===== src/rtl/regfile_sequencer_pkg.sv =====
// Shared definitions for the register-file sequencer.
//   - default bus / select widths
//   - sequencer state encoding
//   - REG_ZERO: the hardwired-zero register index (reads give 0, writes dropped)
//   - eff_num_src(): folds the reserved source count 3 onto 2
package regfile_sequencer_pkg;

  localparam int DEF_WIDTH = 16;
  localparam int DEF_SEL_W = 4;
  localparam int REG_ZERO  = 0;

  typedef enum logic [2:0] {
    ST_IDLE   = 3'd0,
    ST_READ_A = 3'd1,
    ST_READ_B = 3'd2,
    ST_EXEC   = 3'd3,
    ST_WRITE  = 3'd4,
    ST_DONE   = 3'd5
  } state_t;

  function automatic logic [1:0] eff_num_src(input logic [1:0] n);
    return (n == 2'd3) ? 2'd2 : n;
  endfunction

endpackage


===== src/rtl/regfile_sequencer.sv =====
// Register-file control sequencer.
// Accepts one request (up to two source reads, one ALU execute, optional
// write-back) and steps the register file through it one phase per cycle.
// Ports:
//   clk, rst                       clock, synchronous active-high reset
//   start / ready                  request handshake (ready only in IDLE)
//   ra_sel, rb_sel, rd_sel         source A, source B, destination register
//   num_src, wb_en                 source count (0..2, 3 = 2), write-back enable
//   register_select                register index presented to the register file
//   reg_file_out / reg_file_in     register-file read-to-bus / write-from-bus strobes
//   bus_in                         shared bus as seen here
//   bus_out, bus_out_en            result toward the bus and its tristate enable
//   op_a, op_b                     captured operands for the ALU
//   exec_req / result_valid,
//   result_in                      ALU handshake and result
//   done                           one-cycle completion pulse
// All outputs are registered; they are decoded from the next state so they
// line up with the state they belong to.
module regfile_sequencer
  import regfile_sequencer_pkg::*;
#(
  parameter int WIDTH = DEF_WIDTH,
  parameter int SEL_W = DEF_SEL_W
) (
  input  logic             clk,
  input  logic             rst,
  input  logic             start,
  output logic             ready,
  input  logic [SEL_W-1:0] ra_sel,
  input  logic [SEL_W-1:0] rb_sel,
  input  logic [SEL_W-1:0] rd_sel,
  input  logic [1:0]       num_src,
  input  logic             wb_en,
  output logic [SEL_W-1:0] register_select,
  output logic             reg_file_out,
  output logic             reg_file_in,
  input  logic [WIDTH-1:0] bus_in,
  output logic [WIDTH-1:0] bus_out,
  output logic             bus_out_en,
  output logic [WIDTH-1:0] op_a,
  output logic [WIDTH-1:0] op_b,
  output logic             exec_req,
  input  logic             result_valid,
  input  logic [WIDTH-1:0] result_in,
  output logic             done
);

  localparam logic [SEL_W-1:0] SEL_ZERO = SEL_W'(REG_ZERO);

  state_t             state_q, state_d;
  logic [SEL_W-1:0]   ra_q, ra_d, rb_q, rb_d, rd_q, rd_d;
  logic [1:0]         nsrc_q, nsrc_d;
  logic               wb_q, wb_d;
  logic [WIDTH-1:0]   op_a_q, op_a_d, op_b_q, op_b_d, result_q, result_d;

  logic               ready_q, ready_d;
  logic [SEL_W-1:0]   sel_q, sel_d;
  logic               rf_out_q, rf_out_d, rf_in_q, rf_in_d;
  logic               bus_out_en_q, bus_out_en_d;
  logic [WIDTH-1:0]   bus_out_q, bus_out_d;
  logic               exec_req_q, exec_req_d;
  logic               done_q, done_d;

  always_comb begin
    state_d  = state_q;
    ra_d     = ra_q;
    rb_d     = rb_q;
    rd_d     = rd_q;
    nsrc_d   = nsrc_q;
    wb_d     = wb_q;
    op_a_d   = op_a_q;
    op_b_d   = op_b_q;
    result_d = result_q;

    case (state_q)
      ST_IDLE: begin
        if (start) begin
          ra_d   = ra_sel;
          rb_d   = rb_sel;
          rd_d   = rd_sel;
          nsrc_d = eff_num_src(num_src);
          wb_d   = wb_en;
          // Operands that will not be read this request are zeroed now.
          if (nsrc_d == 2'd0) op_a_d = '0;
          if (nsrc_d != 2'd2) op_b_d = '0;
          state_d = (nsrc_d != 2'd0) ? ST_READ_A : ST_EXEC;
        end
      end
      ST_READ_A: begin
        // r0 is never driven onto the bus; its value is defined as zero.
        op_a_d  = (ra_q == SEL_ZERO) ? '0 : bus_in;
        state_d = (nsrc_q == 2'd2) ? ST_READ_B : ST_EXEC;
      end
      ST_READ_B: begin
        op_b_d  = (rb_q == SEL_ZERO) ? '0 : bus_in;
        state_d = ST_EXEC;
      end
      ST_EXEC: begin
        if (result_valid) begin
          result_d = result_in;
          state_d  = wb_q ? ST_WRITE : ST_DONE;
        end
      end
      ST_WRITE: state_d = ST_DONE;
      ST_DONE:  state_d = ST_IDLE;
      default:  state_d = ST_IDLE;
    endcase

    // Output decode from the upcoming state.
    ready_d      = (state_d == ST_IDLE);
    sel_d        = '0;
    rf_out_d     = 1'b0;
    rf_in_d      = 1'b0;
    bus_out_en_d = 1'b0;
    bus_out_d    = '0;
    exec_req_d   = (state_d == ST_EXEC);
    done_d       = (state_d == ST_DONE);
    case (state_d)
      ST_READ_A: begin
        sel_d    = ra_d;
        rf_out_d = (ra_d != SEL_ZERO);
      end
      ST_READ_B: begin
        sel_d    = rb_d;
        rf_out_d = (rb_d != SEL_ZERO);
      end
      ST_WRITE: begin
        sel_d        = rd_d;
        bus_out_en_d = 1'b1;
        bus_out_d    = result_d;
        rf_in_d      = (rd_d != SEL_ZERO);
      end
      default: ;
    endcase
  end

  always_ff @(posedge clk) begin
    if (rst) begin
      state_q      <= ST_IDLE;
      ra_q         <= '0;
      rb_q         <= '0;
      rd_q         <= '0;
      nsrc_q       <= '0;
      wb_q         <= 1'b0;
      op_a_q       <= '0;
      op_b_q       <= '0;
      result_q     <= '0;
      ready_q      <= 1'b1;
      sel_q        <= '0;
      rf_out_q     <= 1'b0;
      rf_in_q      <= 1'b0;
      bus_out_en_q <= 1'b0;
      bus_out_q    <= '0;
      exec_req_q   <= 1'b0;
      done_q       <= 1'b0;
    end else begin
      state_q      <= state_d;
      ra_q         <= ra_d;
      rb_q         <= rb_d;
      rd_q         <= rd_d;
      nsrc_q       <= nsrc_d;
      wb_q         <= wb_d;
      op_a_q       <= op_a_d;
      op_b_q       <= op_b_d;
      result_q     <= result_d;
      ready_q      <= ready_d;
      sel_q        <= sel_d;
      rf_out_q     <= rf_out_d;
      rf_in_q      <= rf_in_d;
      bus_out_en_q <= bus_out_en_d;
      bus_out_q    <= bus_out_d;
      exec_req_q   <= exec_req_d;
      done_q       <= done_d;
    end
  end

  assign ready           = ready_q;
  assign register_select = sel_q;
  assign reg_file_out    = rf_out_q;
  // The write strobe is masked by rst so a reset landing in WRITE never
  // commits the register-file write at that same edge.
  assign reg_file_in     = rf_in_q & ~rst;
  assign bus_out_en      = bus_out_en_q;
  assign bus_out         = bus_out_q;
  assign op_a            = op_a_q;
  assign op_b            = op_b_q;
  assign exec_req        = exec_req_q;
  assign done            = done_q;

endmodule


===== config.mk =====
export PLATFORM = asap7
export DESIGN_NAME = regfile_sequencer
export DESIGN_NICKNAME = d
export VERILOG_FILES = /design/src/rtl/regfile_sequencer_pkg.sv /design/src/rtl/regfile_sequencer.sv
export SDC_FILE = /design/constraint.sdc
export NUM_CORES = 1
export LEC_CHECK = 0
export ABC_AREA = 1
export BUFFER_PORTS_ARGS = -buffer_cell BUFx4_ASAP7_75t_R
export CORE_MARGIN = 1.5
export CORE_UTILIZATION = 59
export CORNER = TC
export DETAILED_ROUTE_END_ITERATION = 6
export GPL_ROUTABILITY_DRIVEN = 0
export PLACE_DENSITY = 0.87
export SLEW_MARGIN = 5
export SYNTH_ARGS = -nofsm -noshare
export SYNTH_HDL_FRONTEND = slang
export SYNTH_SLANG_ARGS = --single-unit

===== constraint.sdc =====
# times in ps, capacitances in fF
create_clock -name clk -period 508 [get_ports clk]
set_clock_uncertainty 5 [all_clocks]
set_input_delay 101.6 -clock clk [delete_from_list [all_inputs] [get_ports clk]]
set_output_delay 101.6 -clock clk [all_outputs]
set_load 5 [all_outputs]

==> impl_summary.log, run 1 <==
[metrics] outcome: finished clean
[metrics] clock latency at the later pin of the worst-skew pair: 69 ps
[metrics] average wire length per cell after detail routing: 1.727 µm
[metrics] data required time of the worst path: 569 ps
[metrics] worst endpoint data arrival time: 461 ps
[metrics] relative area change from synthesis to final layout: 20.95%
[metrics] area of the core region: 96.58 µm²
[metrics] number of placed instances with taps included: 607
[metrics] Max Fanout on Critical Path: 24
[metrics] Die Y: 12.97 µm
[metrics] post-cts hold buffer count: 0
[metrics] first-pass GRT wire length: 1717 µm
[metrics] antenna diode count: 0
[metrics] clock sinks: 92
[metrics] worst reg2reg path endpoint: register_select[3]
[metrics] share of the synthesized area in the top cell type: 0.4578
[metrics] Worst Setup Path Type: reg -> reg
[metrics] Synth area leader: DFFHQNx1_ASAP7_75t_R
[metrics] PwrDens: 6696 nW/µm²
[metrics] utilization after layout: 0.7338
[metrics] crit share post-route: 0.7875
[metrics] total setup buffers inserted after CTS: 0
[metrics] part of the Yosys area used for sequential elements: 0.4578
[metrics] post-route ant nets: 0
[metrics] Worst setup EP type: flip-flop
[metrics] gate count after technology mapping: 455
[metrics] worst-case headroom to the max-slew limit: 0.3447
[metrics] Synth Area per Inst: 0.1288 µm²
[metrics] final non-filler cell area: 70.87 µm²
[metrics] timing-limited maximum frequency: 2.500 GHz
[metrics] cts repair resizes: 0
[metrics] worst hold path class: in -> reg
[metrics] worst reg2reg startpoint: state_q[1]
[metrics] max-capacitance violation count: 0
[metrics] vias in the first global route: 3776
[metrics] clock buffer count from CTS: 9
[metrics] final HPWL from detailed placement: 834.3 µm
[metrics] vias: 3873
[metrics] Final min period: 400.1 ps
[metrics] post-synthesis cell type count: 31
[metrics] depth of the worst hold-timing path: 2
[metrics] count of pins on the block boundary: 109
[metrics] Residual DRC: 0
[metrics] Syn Nets: 506
[metrics] Final TNS setup: 0 ps
[metrics] Final Hold Viols: 0
[metrics] number of cell rows: 36
[metrics] wire length reported by the detailed router: 1076 µm
[metrics] maximum count of clock buffers along a single path: 2
[metrics] clock slew seen by the registers of the worst setup and hold paths: 47 ps
[metrics] M3 wire len: 543 µm
[metrics] routed via count divided by cell count: 6.217
[metrics] commonest non-fill, non-tap cells in the layout: BUFx4_ASAP7_75t_R (108), DFFHQNx1_ASAP7_75t_R (92), INVx1_ASAP7_75t_R (85)
[metrics] number of iterations in the first detailed-routing pass: 4
[metrics] cells on worst reg2reg path: 8
[metrics] top post-synthesis cells by area: DFFHQNx1_ASAP7_75t_R (46%), AND2x2_ASAP7_75t_R (11%), INVx1_ASAP7_75t_R (6.4%)
[metrics] worst supply voltage drop on vdd: 2.511 mV
[metrics] Syn. warnings: 1
[metrics] largest net degree at the start of global routing: 66
[metrics] launch instance of the worst min-delay path: rst
[metrics] number of pins with negative max-slew slack in the final report: 0
[metrics] WL M2: 393 µm
[metrics] startpoint type of the worst setup path: flip-flop
[metrics] Max H-tree Level: 3
[metrics] clock tree from TritonCTS: built
[metrics] M4 wirelength from detailed routing: 73 µm
[metrics] Global Route Usage Sum: 0.07799
[metrics] commonest non-fill, non-tap cell in the layout: BUFx4_ASAP7_75t_R
[metrics] Port Buf Inserts: 108
[metrics] fraction of layout cells with a size suffix above 1: 0.4174
[metrics] setup repair after global routing missed its margin: false
[metrics] reg-to-reg slack, setup: 108 ps
[metrics] effective utilization at floorplan: 0.6067
[metrics] die width: 12.97 µm
[metrics] combined area of all synthesized cells: 58.60 µm²
[metrics] Starting DRT DRC Count: 85
[metrics] standby leakage power: 70.80 nW
[metrics] Clk Tree Root Cell: BUFx2_ASAP7_75t_R
[metrics] flip-flop and latch count after synthesis: 92
[metrics] final std cells w/o fill: 623
[metrics] count of endpoints failing setup in the final report: 0
[metrics] instance area at placement: 69.28 µm²
[metrics] total gr overflow: 0
[metrics] worst hold endpoint: state_q[0]
[metrics] number of nets at the end of the flow: 597
[metrics] overall die area: 168.1 µm²
[metrics] slew at the pin closest to its max-slew limit: 209.7 ps
per-layer routing:
layer	part of all wire	global-route usage
M2	0.37	0.1591
M3	0.50	0.1659
M4	0.068	0.02859
M5	0.059	0.02596
M6	0.00093	0
M7	0	0
synthesized netlist by cell type:
cell                   n
OA21x2_ASAP7_75t_R     2
BUFx3_ASAP7_75t_R      7
NAND2x2_ASAP7_75t_R    6
NAND3x1_ASAP7_75t_R    9
INVx1_ASAP7_75t_R     86
NAND2x1_ASAP7_75t_R   31
AND4x1_ASAP7_75t_R     2
BUFx6f_ASAP7_75t_R     1
AO21x1_ASAP7_75t_R    10
NOR3x1_ASAP7_75t_R     2
NOR2x1_ASAP7_75t_R    21
OR2x2_ASAP7_75t_R      4
AOI21x1_ASAP7_75t_R    5
INVx4_ASAP7_75t_R      1
BUFx12f_ASAP7_75t_R    1
AO32x1_ASAP7_75t_R    16
OAI21x1_ASAP7_75t_R   19
INVx2_ASAP7_75t_R      2
OR3x1_ASAP7_75t_R      1
INVx6_ASAP7_75t_R      1
AND3x1_ASAP7_75t_R    10
AO22x1_ASAP7_75t_R    17
INVx5_ASAP7_75t_R      1
BUFx4f_ASAP7_75t_R     1
NOR2x2_ASAP7_75t_R     5
AND2x4_ASAP7_75t_R     1
AND2x2_ASAP7_75t_R    73
AOI22x1_ASAP7_75t_R    1
BUFx2_ASAP7_75t_R     18
OA211x2_ASAP7_75t_R    9
DFFHQNx1_ASAP7_75t_R  92
critical path: stages (launching register included):
cell                  delay (ps)
DFFHQNx1_ASAP7_75t_R          97
NAND2x2_ASAP7_75t_R           33
NOR2x2_ASAP7_75t_R            52
NAND2x2_ASAP7_75t_R           63
OAI21x1_ASAP7_75t_R           51
NAND2x2_ASAP7_75t_R           30
OAI21x1_ASAP7_75t_R           16
AOI21x1_ASAP7_75t_R           28
NOR2x1_ASAP7_75t_R            18
cell families (layout without fill, tap and decap cells):
group	count (synthesis)	after routing	synth area share
and+or+nand+nor	165	165	0.2725
DFF	92	92	0.4578
buffers and inverters	119	215	0.1132
AOI/OAI and AO/OA	79	79	0.1565
layout make-up:
| class | count | area [µm²] |
|---|---|---|
| sequential | 92 | 26.83 |
| fill | 500 | 25.70 |
| multi-input combinational | 244 | 25.14 |
| timing repair buffer | 108 | 11.02 |
| inverter | 91 | 4.199 |
| tap | 72 | 2.100 |
| clock buffer | 11 | 0.8456 |
| clock inverter | 5 | 0.7436 |
power breakdown:
group	switching, W	internal [W]
clock network	0.0000779	0.0000303
logic	0.0000766	0.0000507
registers	0.00000678	0.000232
state kept, by name (all words and copies together), names as in the netlist, 2 cells and up:
signal and flops:
result_q 16, bus_out 16, register_select 4, rd_q 4, op_b 16, rb_q 4, nsrc_q 2, state_q 3
ra_q 4, op_a 16
stage by stage:
stage	setup slack [ps]	power, W	hold WS (ps)
6_report	107.9	0.0004746	51.03
5_1_grt	94.29	0.0004882	46.28
4_1_cts	106.5	0.0004760	49.25
3_5_place_dp	89.87	0.0003770	66.96
3_3_place_gp	95.64	0.0003756	66.99
2_1_floorplan	211.1	0.0003530	64.67
worst max path at each step:
| stage | startpoint | to | slack (ps) | depth (start not counted) |
|---|---|---|---|---|
| finish | state_q[1] | register_select[3] | 108 | 8 |
| floorplan | start | register_select[1] | 211 | 9 |
| detailed placement | start | register_select[1] | 90 | 9 |
| CTS | state_q[1] | register_select[3] | 106 | 8 |
| global route | state_q[1] | register_select[3] | 94 | 8 |
| global placement | start | register_select[0] | 96 | 9 |
(Power assumes the default switching activity.)
==> run 2: changes to the inputs <==
--- a/config.mk
+++ b/config.mk
@@ -5,14 +5,14 @@
 export SDC_FILE = /design/constraint.sdc
 export NUM_CORES = 1
 export LEC_CHECK = 0
-export ABC_AREA = 1
+export ABC_AREA = 0
 export BUFFER_PORTS_ARGS = -buffer_cell BUFx4_ASAP7_75t_R
 export CORE_MARGIN = 1.5
-export CORE_UTILIZATION = 59
+export CORE_UTILIZATION = 55
 export CORNER = TC
 export DETAILED_ROUTE_END_ITERATION = 6
 export GPL_ROUTABILITY_DRIVEN = 0
-export PLACE_DENSITY = 0.87
+export PLACE_DENSITY = 0.82
 export SLEW_MARGIN = 5
 export SYNTH_ARGS = -nofsm -noshare
 export SYNTH_HDL_FRONTEND = slang
==> constraint.sdc (replaced) <==
# times in ps, capacitances in fF
create_clock -name clk -period 400 [get_ports clk]
set_clock_uncertainty 5 [all_clocks]
set_input_delay 80 -clock clk [delete_from_list [all_inputs] [get_ports clk]]
set_output_delay 80 -clock clk [all_outputs]
set_load 5 [all_outputs]
==> impl_summary.log, run 2 <==
[metrics] outcome: finished clean
[metrics] relative area change from synthesis to final layout: 17.03%
[metrics] maximum count of clock buffers along a single path: 2
[metrics] worst hold path class: in -> reg
[metrics] share of the synthesized area in the top cell type: 0.4396
[metrics] dominant cell by count in the synthesized netlist: DFFHQNx1_ASAP7_75t_R
[metrics] worst supply voltage drop on vdd: 3.660 mV
[metrics] largest net degree at the start of global routing: 33
[metrics] Async SR Flop Fraction: 0
[metrics] Port Buf Inserts: 108
[metrics] M4 wirelength from detailed routing: 89 µm
[metrics] WL M2: 402 µm
[metrics] data required time of the worst path: 461 ps
[metrics] die width: 13.53 µm
[metrics] first-pass GRT wire length: 1774 µm
[metrics] library cell appearing most often on the critical path: AND4x1_ASAP7_75t_R
[metrics] overall die area: 183.2 µm²
[metrics] GR Layer Usage M4: 0.02405
[metrics] Final min period: 341.5 ps
[metrics] commonest non-fill, non-tap cells in the layout: BUFx4_ASAP7_75t_R (108), DFFHQNx1_ASAP7_75t_R (92), NAND2x1_ASAP7_75t_R (71)
[metrics] Final TNS setup: 0 ps
[metrics] Max H-tree Level: 3
[metrics] post-route ant nets: 0
[metrics] commonest non-fill, non-tap cell in the layout: BUFx4_ASAP7_75t_R
[metrics] number of iterations in the first detailed-routing pass: 3
[metrics] max-capacitance violation count: 0
[metrics] Syn. warnings: 1
[metrics] final hold slack: 37.26 ps
[metrics] slew at the pin closest to its max-slew limit: 180.2 ps
[metrics] ys flop type: DFFHQNx1_ASAP7_75t_R
[metrics] timing-limited maximum frequency: 2.928 GHz
[metrics] gate count after technology mapping: 455
[metrics] Synth Area per Inst: 0.1341 µm²
[metrics] top cell types by occurrence after synthesis: DFFHQNx1_ASAP7_75t_R (92), NAND2x1_ASAP7_75t_R (71), INVx1_ASAP7_75t_R (64)
[metrics] family of cells with the greatest summed delay on the critical path: simple AND/OR/NAND/NOR gates
[metrics] Starting DRT DRC Count: 67
[metrics] final HPWL from detailed placement: 864.6 µm
[metrics] total setup buffers inserted after CTS: 0
[metrics] crit share post-route: 0.8537
[metrics] worst reg2reg path endpoint: reg_file_out
[metrics] Syn Nets: 506
[metrics] Global Route Usage Sum: 0.07529
[metrics] PwrDens: 7970 nW/µm²
[metrics] M3 wire len: 538 µm
[metrics] Final Hold Viols: 0
[metrics] GR Layer Usage M3: 0.1535
[metrics] worst reg2reg startpoint: state_q[2]
[metrics] worst-case headroom to the max-slew limit: 0.4370
[metrics] Worst Setup Path Type: reg -> reg
[metrics] number of nets at the end of the flow: 590
[metrics] routed via count divided by cell count: 6.094
[metrics] worst endpoint data arrival time: 403 ps
[metrics] Clk Tree Root Cell: BUFx2_ASAP7_75t_R
[metrics] Synth area leader: DFFHQNx1_ASAP7_75t_R
[metrics] number of pins with negative max-slew slack in the final report: 0
[metrics] reg-to-reg slack, setup: 59 ps
[metrics] fill count: 586
[metrics] clock latency at the later pin of the worst-skew pair: 67 ps
[metrics] clock sinks: 92
[metrics] startpoint type of the worst setup path: flip-flop
[metrics] setup repair after global routing missed its margin: false
[metrics] average wire length per cell after detail routing: 1.784 µm
[metrics] post-cts hold buffer count: 0
[metrics] Critical Path End: reg_file_out
[metrics] Residual DRC: 0
[metrics] Max Fanout on Critical Path: 29
[metrics] cts repair resizes: 0
[metrics] count of endpoints failing setup in the final report: 0
[metrics] clock slew seen by the registers of the worst setup and hold paths: 41 ps
[metrics] cells on worst reg2reg path: 6
[metrics] combined area of all synthesized cells: 61.03 µm²
[metrics] count of pins on the block boundary: 109
[metrics] total gr overflow: 0
[metrics] vias: 3778
[metrics] post-synthesis cell type count: 31
[metrics] Worst setup EP type: flip-flop
[metrics] standard cell with the maximum stage delay on the critical path: DFFHQNx1_ASAP7_75t_R
[metrics] antenna diode count: 0
[metrics] effective utilization at floorplan: 0.5678
[metrics] Die Y: 13.53 µm
[metrics] flip-flop and latch count after synthesis: 92
[metrics] wire length reported by the detailed router: 1106 µm
[metrics] maximum cell stage delay along the critical path: 95 ps
[metrics] fraction of layout cells with a size suffix above 1: 0.4265
[metrics] M2 GRT Util: 0.1535
[metrics] clock tree from TritonCTS: built
[metrics] vias in the first global route: 3761
[metrics] area of the core region: 107.5 µm²
[metrics] combined buffer and inverter count along the critical path: 1
[metrics] cell count along the critical path: 6
[metrics] gr busiest metal: M2
[metrics] part of the Yosys area used for sequential elements: 0.4396
[metrics] startpoint of the most critical setup path: state_q[2]
[metrics] standby leakage power: 72.76 nW
[metrics] clock buffer count from CTS: 9
[metrics] ordered cell list for the critical path: AND4x1 -> BUFx6f -> OR2x2 -> AND4x1 -> AOI211x1 -> OA21x2
[metrics] top post-synthesis cells by area: DFFHQNx1_ASAP7_75t_R (44%), NAND2x1_ASAP7_75t_R (10%), OA21x2_ASAP7_75t_R (6.5%)
[metrics] number of cell rows: 38
[run 2: final cells by class]
class                      instances  area [µm²]  share of cell area
clock buffer                      14       1.429             0.02000
clock inverter                     2      0.1750            0.002449
inverter                          65       2.872             0.04021
multi-input combinational        257       26.30              0.3682
sequential                        92       26.83              0.3756
tap                               76       2.216             0.03103
timing repair buffer             114       11.61              0.1625
[run 2: worst min-delay path by stage]
| stage | cells after the start | endpoint | start | slack, ps |
|---|---|---|---|---|
| after floorplan | 2 | nsrc_q[1] | nsrc_q[1] | 59 |
| after global placement | 2 | nsrc_q[1] | nsrc_q[1] | 62 |
| after detailed placement | 2 | nsrc_q[1] | nsrc_q[1] | 63 |
| after CTS | 3 | nsrc_q[1] | num_src[1] | 34 |
| after global routing | 3 | nsrc_q[1] | num_src[1] | 30 |
| final | 3 | nsrc_q[1] | num_src[1] | 37 |
[run 2: logic make-up after synthesis]
group | after synthesis | synth area share
DFF | 92 | 0.4396
buffers and inverters | 106 | 0.1295
and+or+nand+nor | 181 | 0.2860
AOI/OAI and AO/OA | 76 | 0.1450
[run 2: per-stage QoR]
| stage | area, µm² | cells | setup slack, ps | util | power (W) |
|---|---|---|---|---|---|
| 6_report | 71.43 | 620 | 58.50 | 0.6645 | 0.0005693 |
| 5_1_grt | 71.43 | 620 | 52.76 | 0.6645 | 0.0005854 |
| 4_1_cts | 71.43 | 620 | 63.09 | 0.6645 | 0.0005722 |
| 3_5_place_dp | 69.82 | 604 | 59.87 | 0.6496 | 0.0004317 |
| 3_3_place_gp | 69.82 | 604 | 70.40 | 0.6496 | 0.0004304 |
| 2_1_floorplan | 61.03 | 455 | 128.2 | - | 0.0004110 |
[run 2: worst min-delay path: cells and delay by family]
kind	cells	cell delay (ps)
buf+inv	2	36
compound gates	1	12
[run 2: power breakdown]
group	internal (W)	total [W]	leakage [nW]	switching, W
combinational	0.0000550	0.000123	50.6	0.0000677
clock	0.0000617	0.000151	1.88	0.0000889
sequential	0.000290	0.000296	20.3	0.00000618
[run 2: metal layers]
metal / up-vias / part of all wire
M7: - / 0
M6: 0 / 0
M5: 0 / 0.067
M4: 80 / 0.080
M3: 210 / 0.49
M2: 1912 / 0.36
M1: 1576 / -
==> run 3: changes to the inputs <==
--- a/config.mk
+++ b/config.mk
@@ -5,14 +5,14 @@
 export SDC_FILE = /design/constraint.sdc
 export NUM_CORES = 1
 export LEC_CHECK = 0
-export ABC_AREA = 0
+export ABC_AREA = 1
 export BUFFER_PORTS_ARGS = -buffer_cell BUFx4_ASAP7_75t_R
 export CORE_MARGIN = 1.5
-export CORE_UTILIZATION = 55
+export CORE_UTILIZATION = 54
 export CORNER = TC
 export DETAILED_ROUTE_END_ITERATION = 6
 export GPL_ROUTABILITY_DRIVEN = 0
-export PLACE_DENSITY = 0.82
+export PLACE_DENSITY = 0.81
 export SLEW_MARGIN = 5
 export SYNTH_ARGS = -nofsm -noshare
 export SYNTH_HDL_FRONTEND = slang
==> impl_summary.log, run 3 (synthesis results as in run 1) <==
[metrics] Port Buf Inserts: 108
[metrics] Max Fanout on Critical Path: 12
[metrics] standby leakage power: 71.26 nW
[metrics] family of cells with the greatest summed delay on the critical path: simple AND/OR/NAND/NOR gates
[metrics] overall die area: 180.0 µm²
[metrics] count of pins on the block boundary: 109
[metrics] Global Route Usage Sum: 0.07519
[metrics] die width: 13.42 µm
[metrics] maximum count of clock buffers along a single path: 2
[metrics] relative area change from synthesis to final layout: 21.17%
[metrics] worst hold path class: in -> reg
[metrics] Clk Tree Root Cell: BUFx2_ASAP7_75t_R
[metrics] number of cell rows: 38
[metrics] commonest non-fill, non-tap cell in the layout: BUFx4_ASAP7_75t_R
[metrics] Final TNS setup: 0 ps
[metrics] PwrDens: 8448 nW/µm²
[metrics] worst endpoint data arrival time: 397 ps
[metrics] number of iterations in the first detailed-routing pass: 4
[metrics] worst supply voltage drop on vdd: 3.015 mV
[metrics] Final min period: 351.6 ps
[metrics] combined buffer and inverter count along the critical path: 1
[metrics] antenna diode count: 0
[metrics] Die Y: 13.42 µm
[metrics] commonest non-fill, non-tap cells in the layout: BUFx4_ASAP7_75t_R (108), DFFHQNx1_ASAP7_75t_R (92), INVx1_ASAP7_75t_R (85)
[metrics] final std cells w/o fill: 628
[metrics] startpoint type of the worst setup path: flip-flop
[metrics] wire length reported by the detailed router: 1079 µm
[metrics] total setup buffers inserted after CTS: 0
[metrics] total gr overflow: 0
[metrics] number of pins with negative max-slew slack in the final report: 0
[metrics] ordered cell list for the critical path: NAND2x2 -> NOR2x1 -> INVx1 -> NAND2x1 -> NOR2x2 -> NAND2x2 -> NOR2x2 -> AOI21x1 -> NOR2x1
[metrics] outcome: finished clean
[metrics] cts repair resizes: 0
[metrics] utilization after layout: 0.6675
[metrics] clock slew seen by the registers of the worst setup and hold paths: 39 ps
[metrics] slew at the pin closest to its max-slew limit: 149.9 ps
[metrics] setup repair after global routing missed its margin: false
[metrics] average wire length per cell after detail routing: 1.718 µm
[metrics] overall power of the completed layout: 0.0005998 W
[metrics] Worst setup EP type: flip-flop
[metrics] placement-stage worst setup slack: 54.11 ps
[metrics] max-capacitance violation count: 0
[metrics] effective utilization at floorplan: 0.5508
[metrics] post-cts hold buffer count: 0
[metrics] routed via count divided by cell count: 6.177
[metrics] clock sinks: 92
[metrics] worst-case headroom to the max-slew limit: 0.5315
[metrics] Residual DRC: 0
[metrics] Max H-tree Level: 3
[metrics] fraction of layout cells with a size suffix above 1: 0.4185
[metrics] clock buffer count from CTS: 9
[metrics] vias: 3879
[metrics] Final Hold Viols: 0
[metrics] first-pass GRT wire length: 1770 µm
[metrics] timing-limited maximum frequency: 2.844 GHz
[metrics] data required time of the worst path: 446 ps
[metrics] maximum cell stage delay along the critical path: 95 ps
[metrics] clock tree from TritonCTS: built
[metrics] vias in the first global route: 3840
[metrics] Starting DRT DRC Count: 74
[metrics] largest net degree at the start of global routing: 46
[metrics] count of endpoints failing setup in the final report: 0
[metrics] number of placed instances with taps included: 614
[metrics] worst setup margin: 48.36 ps
[metrics] Worst Setup Path Type: reg -> reg
[metrics] standard cell with the maximum stage delay on the critical path: DFFHQNx1_ASAP7_75t_R
[metrics] crit share post-route: 0.8791
[metrics] final HPWL from detailed placement: 843.7 µm
[metrics] post-route ant nets: 0
[metrics] number of nets at the end of the flow: 600
[metrics] area of the core region: 106.4 µm²
[metrics] clock latency at the later pin of the worst-skew pair: 66 ps
-- run 3: changes by cell type in the layout (fill, tap and decap cells not counted), moves of 17 or more --
cell | before | now
AND2x2_ASAP7_75t_R | 10 | 73
NAND2x1_ASAP7_75t_R | 71 | 31
OA21x2_ASAP7_75t_R | 39 | 2
NOR2x1_ASAP7_75t_R | 45 | 21
INVx1_ASAP7_75t_R | 64 | 85
OAI21x1_ASAP7_75t_R | 1 | 19
AO22x1_ASAP7_75t_R | 0 | 17
-- run 3: stage by stage --
step	cell area [µm²]	hold slack (ps)
floorplan	58.60	64.67
global placement	69.72	67.07
detailed placement	69.72	67.35
CTS	71.00	30.85
global route	71.00	27.65
finish	71.00	33.78
-- run 3: report_power, final --
group / internal, W / switching, W
clock: 0.0000494 / 0.0000836
combinational: 0.0000653 / 0.0000981
sequential: 0.000295 / 0.00000840
-- run 3: metal layers --
metal  track usage  wire length [µm]
M6               0                 0
M5         0.02935                65
M4         0.02966                91
M2          0.1563               395
M7               0                 0
M3          0.1521               527
-- run 3: path summary, 6_finish.rpt --
kind              slack (ps)                  to  cells after the start  startpoint
setup / recovery          48  register_select[1]                      9  state_q[1]
hold / removal            34          state_q[0]                      2         rst
setup reg to reg          48  register_select[1]                      9  state_q[1]
hold reg to reg           65             rd_q[0]                      2     rd_q[0]
-- run 3: area by class of cell --
| type | count | area, µm² |
|---|---|---|
| Clock inverter | 1 | 0.07290 |
| Multi-Input combinational cell | 244 | 25.14 |
| Clock buffer | 13 | 1.210 |
| Fill cell | 538 | 35.37 |
| Sequential cell | 92 | 26.83 |
| Timing Repair Buffer | 111 | 11.34 |
| Inverter | 91 | 4.199 |
| Tap cell | 76 | 2.216 |
